--- src/rtl/vram_fill_writer.sv ---
`default_nettype none
// ==========================================================================
// vram_fill_writer : rectangle fill engine, one VRAM pixel write per clock
// Revision: 1.0
// ==========================================================================
module vram_fill_writer #(
  parameter int FB_W = 160,
  parameter int FB_H = 120
) (
  input  logic        clk,
  input  logic        rst_n,
  input  logic        req_valid,
  output logic        req_ready,
  input  logic [7:0]  req_x,
  input  logic [6:0]  req_y,
  input  logic [7:0]  req_w,
  input  logic [6:0]  req_h,
  input  logic [12:0] req_data,
  input  logic        abort,
  output logic        we,
  output logic [14:0] waddr,
  output logic [12:0] wdata,
  output logic        busy,
  output logic        done
);

  localparam logic [8:0]  C_FB_W_X = 9'(FB_W);
  localparam logic [7:0]  C_FB_H_Y = 8'(FB_H);
  localparam logic [16:0] C_STRIDE = 17'(FB_W);

  typedef enum logic [0:0] {
    IDLE = 1'b0,
    FILL = 1'b1
  } state_t;

  state_t      state_q, state_d;
  logic [7:0]  x0_q, x0_d;
  logic [7:0]  w_q, w_d;
  logic [12:0] data_q, data_d;
  logic [8:0]  x_q, x_d;
  logic [7:0]  y_q, y_d;
  logic [16:0] base_q, base_d;
  logic [7:0]  col_q, col_d;
  logic [6:0]  row_q, row_d;
  logic        we_q, we_d;
  logic [14:0] waddr_q, waddr_d;
  logic [12:0] wdata_q, wdata_d;
  logic        done_q, done_d;
  logic        emit;

  // Counters hold the pixels still to visit after the one currently on the outputs.
  always_comb begin
    state_d = state_q;
    x0_d    = x0_q;
    w_d     = w_q;
    data_d  = data_q;
    x_d     = x_q;
    y_d     = y_q;
    base_d  = base_q;
    col_d   = col_q;
    row_d   = row_q;
    we_d    = 1'b0;
    waddr_d = waddr_q;
    wdata_d = wdata_q;
    done_d  = 1'b0;
    emit    = 1'b0;

    case (state_q)
      IDLE: begin
        if (req_valid) begin
          if (req_w == 8'd0 || req_h == 7'd0) begin
            done_d = 1'b1;
          end else begin
            state_d = FILL;
            x0_d    = req_x;
            w_d     = req_w;
            data_d  = req_data;
            x_d     = {1'b0, req_x};
            y_d     = {1'b0, req_y};
            // Only the origin row needs a product; later rows step by the stride.
            base_d  = {10'd0, req_y} * C_STRIDE;
            col_d   = req_w - 8'd1;
            row_d   = req_h - 7'd1;
            emit    = 1'b1;
          end
        end
      end
      FILL: begin
        if (abort) begin
          state_d = IDLE;
        end else if (col_q == 8'd0 && row_q == 7'd0) begin
          state_d = IDLE;
          done_d  = 1'b1;
        end else begin
          if (col_q != 8'd0) begin
            x_d   = x_q + 9'd1;
            col_d = col_q - 8'd1;
          end else begin
            x_d    = {1'b0, x0_q};
            col_d  = w_q - 8'd1;
            y_d    = y_q + 8'd1;
            base_d = base_q + C_STRIDE;
            row_d  = row_q - 7'd1;
          end
          emit = 1'b1;
        end
      end
      default: state_d = IDLE;
    endcase

    if (emit) begin
      we_d    = (x_d < C_FB_W_X) && (y_d < C_FB_H_Y);
      waddr_d = 15'(base_d + {8'd0, x_d});
      wdata_d = data_d;
    end
  end

  always_ff @(posedge clk or negedge rst_n) begin
    if (!rst_n) begin
      state_q <= IDLE;
      x0_q    <= 8'd0;
      w_q     <= 8'd0;
      data_q  <= 13'd0;
      x_q     <= 9'd0;
      y_q     <= 8'd0;
      base_q  <= 17'd0;
      col_q   <= 8'd0;
      row_q   <= 7'd0;
      we_q    <= 1'b0;
      waddr_q <= 15'd0;
      wdata_q <= 13'd0;
      done_q  <= 1'b0;
    end else begin
      state_q <= state_d;
      x0_q    <= x0_d;
      w_q     <= w_d;
      data_q  <= data_d;
      x_q     <= x_d;
      y_q     <= y_d;
      base_q  <= base_d;
      col_q   <= col_d;
      row_q   <= row_d;
      we_q    <= we_d;
      waddr_q <= waddr_d;
      wdata_q <= wdata_d;
      done_q  <= done_d;
    end
  end

  assign req_ready = (state_q == IDLE);
  assign busy      = (state_q == FILL);
  assign we        = we_q;
  assign waddr     = waddr_q;
  assign wdata     = wdata_q;
  assign done      = done_q;

endmodule
`default_nettype wire

--- config.mk ---
export PLATFORM = asap7
export DESIGN_NAME = vram_fill_writer
export DESIGN_NICKNAME = d
export VERILOG_FILES = /design/src/rtl/vram_fill_writer.sv
export SDC_FILE = /design/constraint.sdc
export NUM_CORES = 1
export LEC_CHECK = 0
export BUFFER_PORTS_ARGS = -buffer_cell BUFx2_ASAP7_75t_R
export CAP_MARGIN = 0
export CORE_UTILIZATION = 63
export CORNER = BC
export CTS_CLUSTER_SIZE = 8
export DETAILED_ROUTE_END_ITERATION = 12
export HOLD_SLACK_MARGIN = 5.0
export PLACE_DENSITY = 0.9
export SLEW_MARGIN = 20
export SYNTH_ARGS = -nofsm -noshare
export SYNTH_HDL_FRONTEND = slang
export SYNTH_SLANG_ARGS = --single-unit
--- constraint.sdc ---
# times in ps, capacitances in fF
create_clock -name clk -period 1064 [get_ports clk]
set_clock_uncertainty 20 [all_clocks]
set_input_delay 159.6 -clock clk [delete_from_list [all_inputs] [get_ports clk]]
set_output_delay 159.6 -clock clk [all_outputs]
set_load 1 [all_outputs]
==> results of run 1 <==
-- power groups by stage --
stage / combinational [mW] / sequential (mW) / clock [mW]
2_1_floorplan: 0.225 / 0.229 / 0
3_3_place_gp: 0.258 / 0.234 / 0
3_5_place_dp: 0.260 / 0.234 / 0
4_1_cts: 0.261 / 0.230 / 0.0841
5_1_grt: 0.273 / 0.233 / 0.0879
6_report: 0.262 / 0.230 / 0.0837
-- registers in the layout (all words and copies together) (netlist names) --
signal and flops:
base_q 15, waddr 15, data_q 13, wdata 13
x_q 9, col_q 8, w_q 8, x0_q 8
y_q 8, row_q 7, busy 1, done 1
we 1
-- worst register-to-register path, stage delays in order, from the launching register on --
cell         delay (ps)
DFFASRHQNx1          78
BUFx3                48
AND2x2               29
OA221x2              84
NOR2x1               56
NAND2x1              25
FAx1                 35
AOI21x1              16
OA211x2              23
AOI221x1             11
OR4x1                30
AO221x1              25
AND2x2               20
AO32x1               28
AOI21x1              12
OA31x2               21
-- cell families after synthesis --
| group | Yosys count | synth area share |
|---|---|---|
| buf+inv | 137 | 0.0753 |
| simple gates | 211 | 0.193 |
| other cells | 1 | 0.000440 |
| xor+xnor | 39 | 0.0634 |
| compound gates | 214 | 0.245 |
| flops | 107 | 0.408 |
| fa+ha+maj | 9 | 0.0141 |
-- through the flow --
stage / hold slack [ps] / utilization / cell area (µm²)
after floorplan: 16.9 / - / 104
after global placement: 17.8 / 0.702 / 109
after detailed placement: 18.5 / 0.702 / 109
after CTS: 18.7 / 0.713 / 111
after global routing: 20.1 / 0.713 / 111
final: 18.7 / 0.713 / 111
-- path summary, 6_finish.rpt --
check | slack [ps] | startpoint | cells after the start | end
worst max register to register | 490 | busy$_DFF_PN0_ | 15 | waddr[14]$_DFFE_PN0P_
max in group asynchronous | 794 | rst_n | 2 | data_q[12]$_DFF_PN0_
worst max-delay path | 479 | req_h[0] | 15 | waddr[14]$_DFFE_PN0P_
min in group asynchronous | 117 | rst_n | 1 | waddr[3]$_DFFE_PN0P_
worst min-delay path | 19 | x0_q[4]$_DFFE_PN0P_ | 1 | x0_q[4]$_DFFE_PN0P_
worst min register to register | 19 | x0_q[4]$_DFFE_PN0P_ | 1 | x0_q[4]$_DFFE_PN0P_
-- layer usage --
layer,vias to the layer above,part of all wire
M1,2659,-
M2,3928,0.34
M3,532,0.50
M4,53,0.13
M5,0,0.027
M6,0,0
M7,-,0
-- cell type report --
cell class	count	area, µm²	share of cell area
multi-input cells	473	51.3	0.462
flip-flops and latches	107	40.6	0.366
repair buffers	81	5.95	0.0536
tie cells	107	4.68	0.0422
inverters	94	4.11	0.0371
well taps	92	2.68	0.0242
clock buffers	15	1.62	0.0146
clock inverters	1	0.0729	0.000657
-- cell usage in the layout, fill, tap and decap left out, drive strengths merged, types with 3 or more instances in the layout --
cell type / count
AO21: 74
NOR2: 39
AO221: 11
NAND2: 41
OR2: 15
BUF: 96
XOR2: 6
OA21: 39
AO31: 6
MAJ: 6
AND3: 39
DFFASRHQN: 107
OAI21: 8
AND2: 23
OA211: 21
OR3: 29
TIEHI: 107
AND4: 7
AOI21: 21
XNOR2: 33
FA: 3
AO32: 17
OR4: 9
OR5: 6
AOI211: 6
INV: 95
==> metrics.md, run 1 <==
| Metric | Value |
|---|---|
| Status | `finished clean` |
| Fillers | `806` |
| # setup viols final | `0` |
| Top FF cell, synth | `DFFASRHQNx1` |
| Max Cap Violations | `0` |
| Dpl cells | `954` |
| Sw power | `209 µW` |
| Slew @ Worst Pin | `218 ps` |
| Max frequency | `1.71 GHz` |
| Die span in x | `14.6 µm` |
| Final Hold Vio Count | `0` |
| DRT Pass-1 Iters | `4` |
| Tot Pwr | `576 µW` |
| Switching share of power | `0.362` |
| Syn_area_per_cell | `0.138 µm²` |
| Post-DR wirelength/cell | `1.95 µm` |
| CTS tree | `built` |
| Ports | `79` |
| Clock network power share | `0.145` |
| CP startpoint kind | `input pin` |
| First-pass GRT wire length | `3.07 mm` |
| Synth area leader | `DFFASRHQNx1` |
| Synth top area share | `0.408` |
| Dpl hpwl | `1.37 mm` |
| Rows | `46` |
| Chip Height | `14.6 µm` |
| Htree depth | `3` |
| WP buf/inv | `2` |
| Sequential area share after synthesis | `0.408` |
| Cts-stage hold buffer count | `0` |
| Top Family by Delay on Critical Path | `compound AO/OA/AOI/OAI gates` |
| Final period demand of the worst path | `585 ps` |
| Hold WC Path Type | `reg -> reg` |
| Number of global-route vias before repair | `6580` |
| Initial core utilization | `0.639` |
| CTS root buffer | `BUFx4` |
| Vias/cell | `7.39` |
| Setup TNS | `0 ps` |
| Slack of the critical path | `479 ps` |
| Grt M3 use | `0.221` |
| Global route hottest layer | `M2` |
| WP data arrival | `601 ps` |
| Post-Place Setup Slack | `434 ps` |
| Pwr Density | `5190 nW/µm²` |
| Clock buffer depth | `2` |
| Largest net degree at the start of global routing | `71` |
| WP data required | `1079 ps` |
| DR vias | `7172` |
| Post-DRT Antenna Nets | `0` |
| Critical Path End Type | `register` |
| Most numerous cell in the Yosys netlist | `DFFASRHQNx1` |
| Cell mode on critical path | `OR4x1` |
| CTS buffer count | `9` |
| Worst skew pair latency | `50 ps` |
| Seq pwr share | `0.400` |
| Slew headroom | `0.319` |
| Worst VDD drop | `1.36 mV` |
| Fin nets | `923` |
| Core area | `156 µm²` |
| Share of layout cells above drive strength 1 | `0.285` |
| RSZ-0062 raised after global routing | `false` |
| Synthesized cell area | `99.4 µm²` |
| Ys async rst share | `1.00` |
| WL final | `1.89 mm` |
| Critical Path, Cell by Cell | `BUFx2 -> OR4x1 -> OA221x2 -> NOR2x1 -> INVx1 -> FAx1 -> AOI21x1 -> OA211x2 -> AOI221x1 -> OR4x1 -> AO221x1 -> AND2x2 -> AO32x1 -> AND3x1 -> OA31x2` |
| Cts repair resizes | `0` |
| Grt M4 use | `0.0274` |
| Yosys warning count | `1` |
| M2 GRT Util | `0.262` |
| Area contributors post-synth | `DFFASRHQNx1 41%, AO21x1 6.4%, XNOR2x2 5.0%, INVx1 4.1%, OA21x2 4.0%` |
| Gr usage total | `0.110` |
| Layout Area Growth over Synthesis | `11.7%` |
| Post-synth cell types | `43` |
| DR DRC count | `0` |
| WL M2 | `648 µm` |
| DRT iter0 DRCs | `231` |
| Power share of the combinational group | `0.455` |
| GRT overflow | `0` |
| Pint | `367 µW` |
| Slew Viols, Final | `0` |
| CP Max Fanout | `60` |
| Antenna diodes | `0` |
| # clock sinks | `107` |
| Post-Synthesis Cells | `718` |
| Routability congestion estimate | `0.581` |
| Non-filler cells, final | `970` |
| Post-CTS setup buffer count | `0` |
| Yosys reg bits | `107` |
| M3 routed WL | `937 µm` |
| M4 WL | `253 µm` |
| Delay of the slowest critical-path stage | `93 ps` |
| Final Cycle Share | `0.550` |
| Leading cell types by count after synthesis | `107 x DFFASRHQNx1, 94 x INVx1, 73 x AO21x1` |
| Clock-pin slew on the worst setup and hold paths | `22 ps` |
| Die ar. | `212 µm²` |
| LEAKAGE | `54.3 nW` |
| WS Path Type | `in -> reg` |
| IO Port Bufs | `78` |
| Slowest CP cell | `OA221x2` |
Power figures use the tool's default switching activity.
==> inputs of run 2 (changes only) <==
--- a/config.mk
+++ b/config.mk
@@ -5,14 +5,15 @@
 export SDC_FILE = /design/constraint.sdc
 export NUM_CORES = 1
 export LEC_CHECK = 0
+export ABC_AREA = 1
 export BUFFER_PORTS_ARGS = -buffer_cell BUFx2_ASAP7_75t_R
 export CAP_MARGIN = 0
-export CORE_UTILIZATION = 63
+export CORE_UTILIZATION = 61
 export CORNER = BC
 export CTS_CLUSTER_SIZE = 8
 export DETAILED_ROUTE_END_ITERATION = 12
 export HOLD_SLACK_MARGIN = 5.0
-export PLACE_DENSITY = 0.9
+export PLACE_DENSITY = 0.87
 export SLEW_MARGIN = 20
 export SYNTH_ARGS = -nofsm -noshare
 export SYNTH_HDL_FRONTEND = slang
==> constraint.sdc (replaced) <==
# times in ps, capacitances in fF
create_clock -name clk -period 610 [get_ports clk]
set_clock_uncertainty 20 [all_clocks]
set_input_delay 91.5 -clock clk [delete_from_list [all_inputs] [get_ports clk]]
set_output_delay 91.5 -clock clk [all_outputs]
set_load 1 [all_outputs]
==> run 2 against run 1 <==
Effect of this change:
- non-clock buffer count increased by 2
- clock-buffer cell count down 4
- setup slack lost 310 ps
- global-route usage decreased by 0.37 points
- highest routed layer unchanged
- via count grew 4.9%
==> metrics.md, run 2 <==
| Metric | Value |
|---|---|
| WS Path Type | `reg -> reg` |
| First-pass GRT wire length | `3.25 mm` |
| Die ar. | `236 µm²` |
| CTS buffer count | `9` |
| Yosys reg bits | `107` |
| Top FF cell, synth | `DFFASRHQNx1` |
| Hold WC Path Type | `reg -> reg` |
| Synth area leader | `DFFASRHQNx1` |
| CTS root buffer | `BUFx4` |
| Cts-stage hold buffer count | `0` |
| Syn_area_per_cell | `0.129 µm²` |
| # clock sinks | `107` |
| # setup viols final | `0` |
| Largest net degree at the start of global routing | `57` |
| Max Cap Violations | `0` |
| Clock buffer depth | `2` |
| GRT overflow | `0` |
| Dpl hpwl | `1.51 mm` |
| Synthesized cell area | `109 µm²` |
| Clock-pin slew on the worst setup and hold paths | `24 ps` |
| Seq. cell area | `40.6 µm²` |
| Cts repair resizes | `0` |
| Yosys warning count | `1` |
| CTS tree | `built` |
| Post-DRT Antenna Nets | `0` |
| LEAKAGE | `59.9 nW` |
| Core area | `176 µm²` |
| Pwr Density | `9290 nW/µm²` |
| Htree depth | `3` |
| Status | `finished clean` |
| Post-synth cell types | `39` |
| Ys async rst share | `1.00` |
| Non-filler cells, final | `1120` |
| RSZ-0062 raised after global routing | `false` |
| Dpl cells | `1104` |
| Most common cell after layout, fill and taps aside | `INVx1` |
| Number of global-route vias before repair | `6955` |
| Ports | `79` |
| Final Cycle Share | `0.728` |
| Leading cell types by count after synthesis | `131 x INVx1, 126 x NOR2x1, 107 x DFFASRHQNx1` |
| Share of layout cells above drive strength 1 | `0.203` |
| WP data required | `627 ps` |
| Fin nets | `1067` |
| Tot Pwr | `1.14 mW` |
| Rows | `49` |
| Most frequent cells in the layout | `131 x INVx1, 126 x NOR2x1, 107 x DFFASRHQNx1, 107 x TIEHIx1, 97 x NAND2x1` |
| Most numerous cell in the Yosys netlist | `INVx1` |
| CP startpoint kind | `register` |
| Final Hold Vio Count | `0` |
| Final period demand of the worst path | `444 ps` |
| DRT iter0 DRCs | `139` |
| Chip Height | `15.4 µm` |
| Gr usage total | `0.106` |
| Max frequency | `2.25 GHz` |
| DR DRC count | `0` |
| Synth top area share | `0.372` |
| Slew Viols, Final | `0` |
| IO Port Bufs | `78` |
| Worst VDD drop | `2.57 mV` |
| Worst skew pair latency | `51 ps` |
| Die span in x | `15.4 µm` |
| Post-DR wirelength/cell | `1.77 µm` |
| Fillers | `941` |
| Slew @ Worst Pin | `181 ps` |
| DR vias | `7527` |
| CP Max Fanout | `18` |
| Initial core utilization | `0.620` |
| Sequential area share after synthesis | `0.372` |
| Setup TNS | `0 ps` |
| Layout Area Growth over Synthesis | `13.0%` |
| Post-CTS setup buffer count | `0` |
| Post-Synthesis Cells | `845` |
| WL final | `1.99 mm` |
| Multi-input logic area | `60.0 µm²` |
| Vias/cell | `6.72` |
| Critical Path End Type | `register` |
| Area contributors post-synth | `DFFASRHQNx1 37%, NOR2x1 10%, NAND2x1 7.8%, AO21x1 7.0%, OAI21x1 5.8%` |
| Antenna diodes | `0` |
| DRT Pass-1 Iters | `4` |
| WP data arrival | `462 ps` |
| Routability congestion estimate | `0.568` |
| Slew headroom | `0.433` |
==> run 2: logic make-up (layout without fill, tap and decap cells) <==
logic type                 count (synthesis)  after routing  synth area share
DFF                                      107            107             0.372
buffers and inverters                    166            237            0.0764
AOI/OAI and AO/OA                        210            210             0.203
xor gates and xnor gates                  34             34            0.0502
and+or+nand+nor                          324            324             0.292
other                                      1            107          0.000402
adders and majority gates                  3              3           0.00562
==> run 2: per-stage QoR <==
step                 util  setup WS [ps]  cell area (µm²)  hold WS, ps
floorplan               -            215              114         17.0
global placement    0.685            145              120         18.8
detailed placement  0.685            138              120         19.6
CTS                 0.701            170              123         20.4
global route        0.701            152              123         21.2
finish              0.701            166              123         20.3
==> run 2: area by class of cell <==
type | count | area share
Clock inverter | 5 | 0.0115
Inverter | 138 | 0.0500
Tap cell | 98 | 0.0232
Multi-Input combinational cell | 571 | 0.487
Timing Repair Buffer | 83 | 0.0497
Sequential cell | 107 | 0.329
Tie cell | 107 | 0.0380
Clock buffer | 11 | 0.0108
==> run 2: critical path, stage by stage, from the launching register on <==
cell and delay, ps:
DFFASRHQNx1 57, NAND2x1 22, NOR2x2 16, NAND2x2 39, OAI21x1 24, INVx2 12, NOR2x2 31, NAND2x1 27
AOI21x1 18, INVx1 16, FAx1 22, INVx1 17, NOR2x1 16, AOI21x1 14, INVx1 10, NAND3x1 13
AND3x1 22, OAI21x1 8, NAND2x1 12
==> run 2: worst paths after layout <==
check | from | to | slack (ps) | cells past startpoint
max reg2reg | col_q[5]$_DFFE_PN0P_ | waddr[8]$_DFFE_PN0P_ | 166 | 18
max | col_q[5]$_DFFE_PN0P_ | waddr[8]$_DFFE_PN0P_ | 166 | 18
max in group asynchronous | rst_n | base_q[8]$_DFF_PN0_ | 401 | 2
min | x0_q[7]$_DFFE_PN0P_ | x0_q[7]$_DFFE_PN0P_ | 20 | 1
min in group asynchronous | rst_n | w_q[3]$_DFFE_PN0P_ | 48 | 1
min reg2reg | x0_q[7]$_DFFE_PN0P_ | x0_q[7]$_DFFE_PN0P_ | 20 | 1
==> run 2: layer usage <==
layer / vias up / part of all wire / routed length, µm / GRT usage
M1: 2900 / - / - / -
M2: 4100 / 0.36 / 723 / 0.254
M3: 462 / 0.50 / 991 / 0.218
M4: 65 / 0.10 / 204 / 0.0211
M5: 0 / 0.033 / 66 / 0.0275
M6: 0 / 0 / 0 / 0
M7: - / 0 / 0 / 0
==> run 2: where the power goes <==
| group | leakage [nW] | internal [mW] | switching, mW |
|---|---|---|---|
| combinational | 46.0 | 0.244 | 0.317 |
| clock | 1.54 | 0.0625 | 0.0997 |
| sequential | 12.3 | 0.345 | 0.0759 |
==> inputs of run 3 (changes only) <==
==> constraint.sdc (replaced) <==
# times in ps, capacitances in fF
create_clock -name clk -period 447 [get_ports clk]
set_clock_uncertainty 20 [all_clocks]
set_input_delay 67.05 -clock clk [delete_from_list [all_inputs] [get_ports clk]]
set_output_delay 67.05 -clock clk [all_outputs]
set_load 1 [all_outputs]
==> run 3 against run 2 <==
Effect of this change:
- non-clock buffer count grew 8
- critical path type unchanged
- clock-buffer cell count fell by 1
- sequential power is 37% higher
- largest cell class unchanged
- sequential cell count stayed put
- sequential share of layout area barely moved
==> metrics.md, run 3 (same netlist as run 2, synthesis figures left out) <==
| Metric | Value |
|---|---|
| GRT overflow | `0` |
| Share of layout cells above drive strength 1 | `0.209` |
| WS Path Type | `reg -> reg` |
| Clock-pin slew on the worst setup and hold paths | `24 ps` |
| Die ar. | `236 µm²` |
| Dpl hpwl | `1.58 mm` |
| DRT iter0 DRCs | `117` |
| WP data required | `465 ps` |
| First-pass GRT wire length | `3.27 mm` |
| Status | `finished clean` |
| WL M2 | `734 µm` |
| Non-filler cells, final | `1128` |
| Switching share of power | `0.432` |
| Number of global-route vias before repair | `7064` |
| M4 WL | `208 µm` |
| Initial core utilization | `0.620` |
| Core area | `176 µm²` |
| Layout Area Growth over Synthesis | `13.1%` |
| DRT Pass-1 Iters | `4` |
| Chip Height | `15.4 µm` |
| Routability congestion estimate | `0.585` |
| Final period demand of the worst path | `401 ps` |
| # clock sinks | `107` |
| DR vias | `7511` |
| Slew Viols, Final | `0` |
| Ports | `79` |
| # setup viols final | `0` |
| Post-Place Setup Slack | `26.2 ps` |
| Gr usage total | `0.107` |
| Setup TNS | `0 ps` |
| Cts repair resizes | `0` |
| Vias/cell | `6.66` |
| Worst VDD drop | `3.61 mV` |
| Pint | `879 µW` |
| M3 routed WL | `1.01 mm` |
| CTS tree | `built` |
| Worst skew pair latency | `52 ps` |
| Pwr Density | `12500 nW/µm²` |
| Max frequency | `2.50 GHz` |
| Max Cap Violations | `0` |
| Slack of the critical path | `46.4 ps` |
| WHS Path Cells | `2` |
| IO Port Bufs | `78` |
| Sw power | `667 µW` |
| WL final | `2.01 mm` |
| Die span in x | `15.4 µm` |
| DR DRC count | `0` |
| CTS root buffer | `BUFx4` |
| Post-CTS setup buffer count | `0` |
| Slew @ Worst Pin | `195 ps` |
| CP Max Fanout | `14` |
| Post-DR wirelength/cell | `1.78 µm` |
| Rows | `49` |
| Htree depth | `3` |
| Cts-stage hold buffer count | `0` |
| Finished Core Util | `0.701` |
| Seq pwr share | `0.372` |
| Antenna diodes | `0` |
| Hold WC Path Type | `in -> reg` |
| Final Cycle Share | `0.896` |
| Fin nets | `1075` |
| Clock network power share | `0.131` |
| RSZ-0062 raised after global routing | `false` |
| Slew headroom | `0.389` |
| CTS buffer count | `9` |
| Critical Path End Type | `register` |
| Final Hold Vio Count | `0` |
| Dpl cells | `1111` |
| Clock buffer depth | `2` |
| WP data arrival | `418 ps` |
| Power share of the combinational group | `0.496` |
| LEAKAGE | `60.3 nW` |
| Reg2Reg Depth | `17` |
| Most common cell after layout, fill and taps aside | `INVx1` |
| Final Hold Slack | `8.64 ps` |
| Most frequent cells in the layout | `131 x INVx1, 126 x NOR2x1, 107 x DFFASRHQNx1, 107 x TIEHIx1, 97 x NAND2x1` |
| Post-DRT Antenna Nets | `0` |
| Largest net degree at the start of global routing | `58` |
| CP startpoint kind | `register` |
==> run 3: final timing paths <==
kind	startpoint	to	slack, ps
worst max-delay path	col_q[5]$_DFFE_PN0P_	waddr[13]$_DFFE_PN0P_	46
worst min-delay path	req_w[3]	w_q[3]$_DFFE_PN0P_	9
worst max register to register	col_q[5]$_DFFE_PN0P_	waddr[13]$_DFFE_PN0P_	46
worst min register to register	x0_q[7]$_DFFE_PN0P_	x0_q[7]$_DFFE_PN0P_	19
max in group asynchronous	rst_n	data_q[10]$_DFF_PN0_	286
min in group asynchronous	rst_n	w_q[0]$_DFFE_PN0P_	29
==> run 3: area by class of cell <==
| cell class | count | area [µm²] |
|---|---|---|
| Inverter | 138 | 6.15 |
| Clock inverter | 6 | 0.962 |
| Multi-Input combinational cell | 571 | 60.0 |
| Tap cell | 98 | 2.86 |
| Clock buffer | 10 | 1.15 |
| Tie cell | 107 | 4.68 |
| Fill cell | 947 | 52.5 |
| Timing Repair Buffer | 91 | 6.87 |
| Sequential cell | 107 | 40.6 |
==> run 3: stage by stage <==
stage	instance area (µm²)	power, mW
2_1_floorplan	114	1.23
3_3_place_gp	121	1.34
3_5_place_dp	121	1.35
4_1_cts	123	1.55
5_1_grt	123	1.60
6_report	123	1.55
==> run 3: metal layers <==
layer | share of wire | track usage | vias up
M1 | - | - | 2915
M2 | 0.36 | 0.257 | 4084
M3 | 0.50 | 0.217 | 449
M4 | 0.10 | 0.0228 | 63
M5 | 0.032 | 0.0250 | 0
M6 | 0 | 0 | 0
M7 | 0 | 0 | -
==> run 3: power by group through the flow <==
stage	Combinational, mW	Sequential [mW]	Clock, mW
2_1_floorplan	0.653	0.572	0
3_3_place_gp	0.757	0.583	0
3_5_place_dp	0.764	0.585	0
4_1_cts	0.768	0.575	0.206
5_1_grt	0.804	0.582	0.214
6_report	0.767	0.576	0.203
==> run 3: critical path, cell delays in order (launching register included) <==
cell and delay, ps:
DFFASRHQNx1 57, NAND2x1 22, NOR2x2 16, NAND2x2 28, OAI21x1 21, INVx2 12
NOR2x2 14, BUFx3 28, NAND2x2 18, INVx1 10, OAI21x1 18, NAND2x1 20
OAI21x1 17, AOI21x1 16, OAI21x1 19, OAI21x1 15, AND2x2 20, OAI21x1 9
